==> src/rtl/mem_port_arbiter.sv <==
// Shares one memory port between the IFU and the LSU using round-robin arbitration.
// There is a single outstanding transaction, a response timeout, and illegal-length rejection.
module mem_port_arbiter #(
    parameter int unsigned TIMEOUT_CYCLES = 64,
    parameter logic [31:0] ERR_DATA       = 32'hDEAD_BEEF
) (
    input  logic        clock,
    input  logic        reset,
    input  logic        ifu_req_valid,
    output logic        ifu_req_ready,
    input  logic [31:0] ifu_addr,
    output logic        ifu_resp_valid,
    output logic [31:0] ifu_rdata,
    input  logic        lsu_req_valid,
    output logic        lsu_req_ready,
    input  logic        lsu_wen,
    input  logic [31:0] lsu_addr,
    input  logic [2:0]  lsu_len,
    input  logic [31:0] lsu_wdata,
    output logic        lsu_resp_valid,
    output logic [31:0] lsu_rdata,
    output logic        mem_req_valid,
    input  logic        mem_req_ready,
    output logic        mem_wen,
    output logic [31:0] mem_addr,
    output logic [31:0] mem_len,
    output logic [31:0] mem_wdata,
    input  logic        mem_resp_valid,
    input  logic [31:0] mem_rdata,
    output logic        err,
    output logic        busy
);

    localparam int CNT_W = $clog2(TIMEOUT_CYCLES + 1);
    localparam logic [CNT_W-1:0] CNT_LAST = CNT_W'(TIMEOUT_CYCLES - 1);

    typedef enum logic [1:0] {S_IDLE, S_ISSUE, S_WAIT, S_RESP} state_t;

    state_t           r_state;
    logic             r_last_lsu;
    logic             r_master_lsu;
    logic             r_wen;
    logic [31:0]      r_addr;
    logic [2:0]       r_len;
    logic [31:0]      r_wdata;
    logic [31:0]      r_rdata;
    logic             r_err;
    logic [CNT_W-1:0] r_cnt;

    logic w_idle;
    logic w_grant_ifu;
    logic w_grant_lsu;
    logic w_resp;

    function automatic logic len_legal(input logic [2:0] len);
        return (len == 3'd1) || (len == 3'd2) || (len == 3'd4);
    endfunction

    // On a tie, the master that did not win last time is served.
    assign w_idle      = (r_state == S_IDLE);
    assign w_grant_lsu = lsu_req_valid && (!ifu_req_valid || !r_last_lsu);
    assign w_grant_ifu = ifu_req_valid && (!lsu_req_valid || r_last_lsu);

    assign ifu_req_ready = w_idle && w_grant_ifu;
    assign lsu_req_ready = w_idle && w_grant_lsu;

    always_ff @(posedge clock or posedge reset) begin
        if (reset) begin
            r_state      <= S_IDLE;
            r_last_lsu   <= 1'b0;
            r_master_lsu <= 1'b0;
            r_wen        <= 1'b0;
            r_addr       <= '0;
            r_len        <= '0;
            r_wdata      <= '0;
            r_rdata      <= '0;
            r_err        <= 1'b0;
            r_cnt        <= '0;
        end else begin
            r_err <= 1'b0;
            case (r_state)
                S_IDLE: begin
                    if (lsu_req_ready) begin
                        r_master_lsu <= 1'b1;
                        r_last_lsu   <= 1'b1;
                        r_wen        <= lsu_wen;
                        r_addr       <= lsu_addr;
                        r_len        <= lsu_len;
                        r_wdata      <= lsu_wdata;
                        if (len_legal(lsu_len)) begin
                            r_state <= S_ISSUE;
                        end else begin
                            r_rdata <= ERR_DATA;
                            r_err   <= 1'b1;
                            r_state <= S_RESP;
                        end
                    end else if (ifu_req_ready) begin
                        r_master_lsu <= 1'b0;
                        r_last_lsu   <= 1'b0;
                        r_wen        <= 1'b0;
                        r_addr       <= ifu_addr;
                        r_len        <= 3'd4;
                        r_wdata      <= '0;
                        r_state      <= S_ISSUE;
                    end
                end
                S_ISSUE: begin
                    if (mem_req_ready) begin
                        r_cnt   <= '0;
                        r_state <= S_WAIT;
                    end
                end
                S_WAIT: begin
                    // A response arriving on the timeout cycle still counts as a success.
                    if (mem_resp_valid) begin
                        r_rdata <= r_wen ? 32'd0 : mem_rdata;
                        r_state <= S_RESP;
                    end else if (r_cnt == CNT_LAST) begin
                        r_rdata <= ERR_DATA;
                        r_err   <= 1'b1;
                        r_state <= S_RESP;
                    end else begin
                        r_cnt <= r_cnt + 1'b1;
                    end
                end
                S_RESP:  r_state <= S_IDLE;
                default: r_state <= S_IDLE;
            endcase
        end
    end

    assign w_resp = (r_state == S_RESP);

    assign mem_req_valid  = (r_state == S_ISSUE);
    assign mem_wen        = r_wen;
    assign mem_addr       = r_addr;
    assign mem_len        = {29'd0, r_len};
    assign mem_wdata      = r_wdata;

    assign ifu_resp_valid = w_resp && !r_master_lsu;
    assign lsu_resp_valid = w_resp && r_master_lsu;
    assign ifu_rdata      = ifu_resp_valid ? r_rdata : 32'd0;
    assign lsu_rdata      = lsu_resp_valid ? r_rdata : 32'd0;
    assign err            = r_err;
    assign busy           = !w_idle;

endmodule

==> config.mk <==
export PLATFORM = ihp-sg13g2
export DESIGN_NAME = mem_port_arbiter
export DESIGN_NICKNAME = d
export VERILOG_FILES = /design/src/rtl/mem_port_arbiter.sv
export SDC_FILE = /design/constraint.sdc
export NUM_CORES = 1
export LEC_CHECK = 0
export BUFFER_PORTS_ARGS = -buffer_cell sg13g2_buf_2
export CAP_MARGIN = 10
export CORE_MARGIN = 22
export CORE_UTILIZATION = 50
export DETAILED_ROUTE_END_ITERATION = 10
export PLACE_DENSITY = 0.9
export SLEW_MARGIN = 20
export SYNTH_ARGS = -nofsm -noshare
export SYNTH_HDL_FRONTEND = slang
export SYNTH_SLANG_ARGS = --single-unit
==> constraint.sdc <==
create_clock -name clock -period 7.7 [get_ports clock]
set_clock_uncertainty 0.2 [all_clocks]
set_input_delay 1.54 -clock clock [delete_from_list [all_inputs] [get_ports clock]]
set_output_delay 1.54 -clock clock [all_outputs]
set_load 0.01 [all_outputs]
=== Word level (Yosys, flattened, before mapping) ===
Index checks and enable logic that the tools add are counted.

* Output and inout bits: 168
* Bits of input ports: 138
* Flip-flop bits (word level): 111

* Reductions and logical operators: 22
* Muxes and demuxes: 33
* Eq/ne operators: 14
* $add $sub $neg: 1

{| class="wikitable"
|+ Operator list
! kind !! count
|-
| 2-to-1 mux 32 bit || 11
|-
| one-hot mux 32 bit (2 select lines) || 1
|-
| 2-to-1 mux 7 bit || 3
|-
| one-hot mux 7 bit (2 select lines) || 1
|-
| 2-to-1 mux 2 bit || 6
|-
| inequality test 2 bit, second input constant || 4
|-
| one-hot mux 2 bit (4 select lines) || 1
|-
| AND reduction 4 bit || 2
|-
| adder 7 x 1 -> 7 bit, second input constant || 1
|-
| == test 7 x 6 -> 1 bit, second input constant || 1
|-
| 2-to-1 mux 1 bit || 7
|-
| logical AND 1 bit || 6
|-
| 2-to-1 mux 3 bit || 2
|-
| inequality test 3 bit, second input constant || 2
|-
| nonzero test 2 bit || 3
|-
| == test 2 bit, second input constant || 2
|-
| logical NOT 1 bit || 4
|-
| logical OR 1 bit || 4
|-
| == test 3 x 1 -> 1 bit, second input constant || 1
|-
| == test 3 x 2 -> 1 bit, second input constant || 1
|-
| == test 3 bit, second input constant || 1
|-
| AND reduction 3 bit || 1
|-
| == test 2 x 1 -> 1 bit, second input constant || 1
|-
| logical NOT 2 bit || 1
|-
| other kinds (3) || 3
|}

=== Depth between registers and ports, before layout ===
* Depth in word-level cells: 7
* Mapped depth: 8
* Mapped depth without buffers: 4

=== Worst setup path after synthesis ===
No wires, ideal clock.

* Kind: input to output
* Start point: input port ifu_req_valid
* End point: output port lsu_req_ready
* Stages: 5
* Slack: 3.973 ns
* Buffers on the path: 3
* Data required time: 5.960 ns
* Data arrival time: 1.987 ns
* Cell sequence: nand2_1 and3_1 buf_8 buf_8 buf_4

* Cells in the longest elaborated chain, start to end: 4

{| class="wikitable"
|+ Ends and longest elaborated chain
! element !! RTL line !! source
|-
| from (decl) || 9 || <nowiki>input logic ifu_req_valid,</nowiki>
|-
| logical NOT 1 bit || 61 || <nowiki>assign w_grant_lsu = lsu_req_valid && (!ifu_req_valid || !r_last_lsu);</nowiki>
|-
| logical OR 1 bit || 61 ||
|-
| logical AND 1 bit || 61 ||
|-
| logical AND 1 bit || 65 || <nowiki>assign lsu_req_ready = w_idle && w_grant_lsu;</nowiki>
|-
| to (decl) || 15 || <nowiki>output logic lsu_req_ready,</nowiki>
|}

Every way passes these cells.

=== Final worst setup path ===
Same ends and word-level chain as after synthesis.

==> results.json <==
{
  "fp.dieW_um": 185,
  "cts-hold-fix-buffers": 0,
  "outcome": "finished with violations",
  "hold_violations": 0,
  "cts_tree": "done",
  "grt_pass1_wl_um": 37200,
  "syn_inst": 537,
  "p_per_area_nw_per_um2": 179,
  "post-route-period-util_pct": 47.9,
  "cts_resized": 0,
  "coreArea_um2": 19700,
  "fin_crit_ns": 3.69,
  "start_kind": "input port",
  "netSwitchingFraction_pct": 25.7,
  "synth_seq_cells": 111,
  "cts_buffers": 17,
  "crit_path_max_fanout": 3,
  "clkTransAtPathRegs_ns": 0.03,
  "synth.area.top_cells": "dfrbpq_1 (55%), mux2_1 (13%), a21oi_1 (4.9%)",
  "synth.avg_cell_area_um2": 18.5,
  "io_buffers": 276,
  "cp_num_buf_inv": 2,
  "grt_remaining_overflow": 0,
  "vias": 4721,
  "drtIter0Drc": 305,
  "irDropWorstVdd_v": 0.00181,
  "cp_num_cells": 4,
  "io_pins": 306,
  "fmax_ghz": 0.271,
  "die_h_um": 185,
  "fillers": 932,
  "min_path_cells": 1,
  "grt_max_degree": 17,
  "synth.largest_area_cell": "dfrbpq_1",
  "timing.slew.headroom_pct": 82.7,
  "synthDistinctLibCells": 25,
  "cp_data_arrival_time_ns": 1.95,
  "ff2ff_path_depth": 10,
  "drc_errors": 0,
  "dp_hpwl_um": 22000,
  "insertion_delay_ns": 0.29,
  "setup-violations-final": 0,
  "die-area_um2": 34200,
  "cp_slowest_cell": "and3_1",
  "synth_seq_area_share_pct": 54.8,
  "p_comb_share_pct": 29.0,
  "first_pass_iters": 4,
  "wl_metal2_um": 14100,
  "rsz0062_at_grt": "no",
  "tap-cell-count": 0,
  "failed_checks": "max-fanout violations",
  "htreeDepth": 4,
  "place.gp.congestion": 0.602,
  "antennaDiodeCount": 0,
  "routed-wl-metal3_um": 11000,
  "ys.flop_type": "dfrbpq_1",
  "postCtsSetupBuffers": 0,
  "path_class": "input port to primary output",
  "grt_usage_pct": 9.88,
  "cap_violations": 0,
  "yosys.area.top_type_share_pct": 54.8,
  "rows": 37,
  "cp_cell_sequence": "buf_2 > nand2_1 > and3_1 > buf_2",
  "wl_metal4_um": 838,
  "switchingPower_uw": 603,
  "drt_wl_total_um": 26000,
  "fin_cells": 852,
  "leakage_nw": 515,
  "pwr-share-clk_pct": 20.0,
  "ant_nets": 0,
  "clkSinkCount": 111,
  "setup_tns_ns": 0,
  "ys_top_cells_by_count": "dfrbpq_1 (111), inv_1 (69), mux2_1 (69), a21oi_1 (54), and2_1 (52)",
  "cts_root_buf": "buf_8",
  "yosysWarnings": 1,
  "clk_path_buf_depth": 2,
  "seqPwrFrac_pct": 50.9,
  "yosysMostFrequentCell": "dfrbpq_1",
  "end_kind": "primary output",
  "antenna_found_initial": 0,
  "tightest_slew_ns": 0.433,
  "drv_slew": 0,
  "worstPathRequired_ns": 5.96,
  "synth_area_um2": 9920,
  "syn2layout_area_growth_pct": 32.1,
  "crit_top_cell": "buf_2",
  "dp_cells": 834,
  "wl_per_cell_um": 30.5,
  "drv_fanout": 1,
  "drive_above_1_share_pct": 35.0,
  "viasPerCell": 5.54,
  "grt_pass1_vias": 4902,
  "cp_top_family": "simple AND/OR/NAND/NOR gates",
  "start_util_pct": 50.4,
  "hold_class": "flop to flop",
  "p_int_mw": 1.74,
  "final_nets": 991,
  "max_stage_delay_ns": 0.19
}
==> path summary, 6_finish.rpt <==
kind	slack, ns	from	endpoint
worst max register to register	5.45	r_master_lsu	r_rdata[3]
max in group asynchronous	4.75	reset	mem_addr[31]
worst max-delay path	4.01	ifu_req_valid	lsu_req_ready
worst min-delay path	0.09	r_cnt[6]	r_cnt[6]
min in group asynchronous	1.37	reset	r_rdata[21]
worst min register to register	0.09	r_cnt[6]	r_cnt[6]
==> layout by cell type, fill, tap and decap left out, drive strengths merged, types with 4 or more instances in the layout <==
| cell type | count |
|---|---|
| nor3 | 25 |
| mux2 | 69 |
| nor2 | 4 |
| and2 | 52 |
| nand2 | 6 |
| tielo | 29 |
| inv | 70 |
| nand4 | 5 |
| a21oi | 54 |
| a21o | 11 |
| a22oi | 39 |
| o21ai | 6 |
| buf | 354 |
| dfrbpq | 111 |
==> area by class of cell <==
cell class	count	area, um2	share of cell area (%)
Inverter	69	376	2.86
Clock buffer	17	749	5.72
Multi-Input combinational cell	288	3390	25.8
Sequential cell	111	5440	41.5
Tie cell	29	210	1.61
Timing Repair Buffer	337	2950	22.5
Clock inverter	1	5.44	0.0415
==> routing by layer <==
| metal | track usage [%] | vias up | share of wire [%] |
|---|---|---|---|
| Metal1 | - | 2456 | - |
| Metal2 | 25.9 | 2168 | 54 |
| Metal3 | 14.8 | 97 | 42 |
| Metal4 | 0.200 | 0 | 3.2 |
| Metal5 | 0 | - | 0 |
==> cells by family after synthesis <==
family | count (synthesis) | share of synthesized area [%]
flip-flops | 111 | 54.8
other | 1 | 0.0732
AND/OR/NAND/NOR | 108 | 10.2
XOR/XNOR | 1 | 0.146
buffers and inverters | 137 | 11.0
multiplexers | 69 | 12.6
AO/OA/AOI/OAI | 110 | 11.2
==> registers in the layout (all words and copies together), names as in the netlist <==
| register | count |
|---|---|
| err | 1 |
| r_state | 2 |
| r_rdata | 32 |
| mem_addr | 32 |
| r_len | 3 |
| r_master_lsu | 1 |
| mem_wdata | 32 |
| mem_wen | 1 |
| r_cnt | 7 |
==> power by group through the flow <==
stage	Combinational, mW	Clock [mW]	Sequential, mW
after CTS	0.686	0.477	1.20
after floorplan	0.419	0	1.20
after detailed placement	0.682	0	1.20
after global placement	0.662	0	1.19
final	0.681	0.470	1.19
after global routing	0.747	0.496	1.21
==> stage by stage <==
step | utilization (%) | setup WS (ns) | power (mW) | hold slack, ns | area [um2]
final | 66.7 | 4.01 | 2.35 | 0.0855 | 13100
after global routing | 66.7 | 3.96 | 2.45 | 0.0991 | 13100
after CTS | 66.7 | 3.98 | 2.36 | 0.0893 | 13100
after detailed placement | 62.8 | 3.98 | 1.88 | 0.0794 | 12400
after global placement | 62.8 | 3.98 | 1.86 | 0.0723 | 12400
after floorplan | - | 3.85 | 1.62 | 0.0625 | 10100
Note: power is estimated with default switching activity, not from simulation.
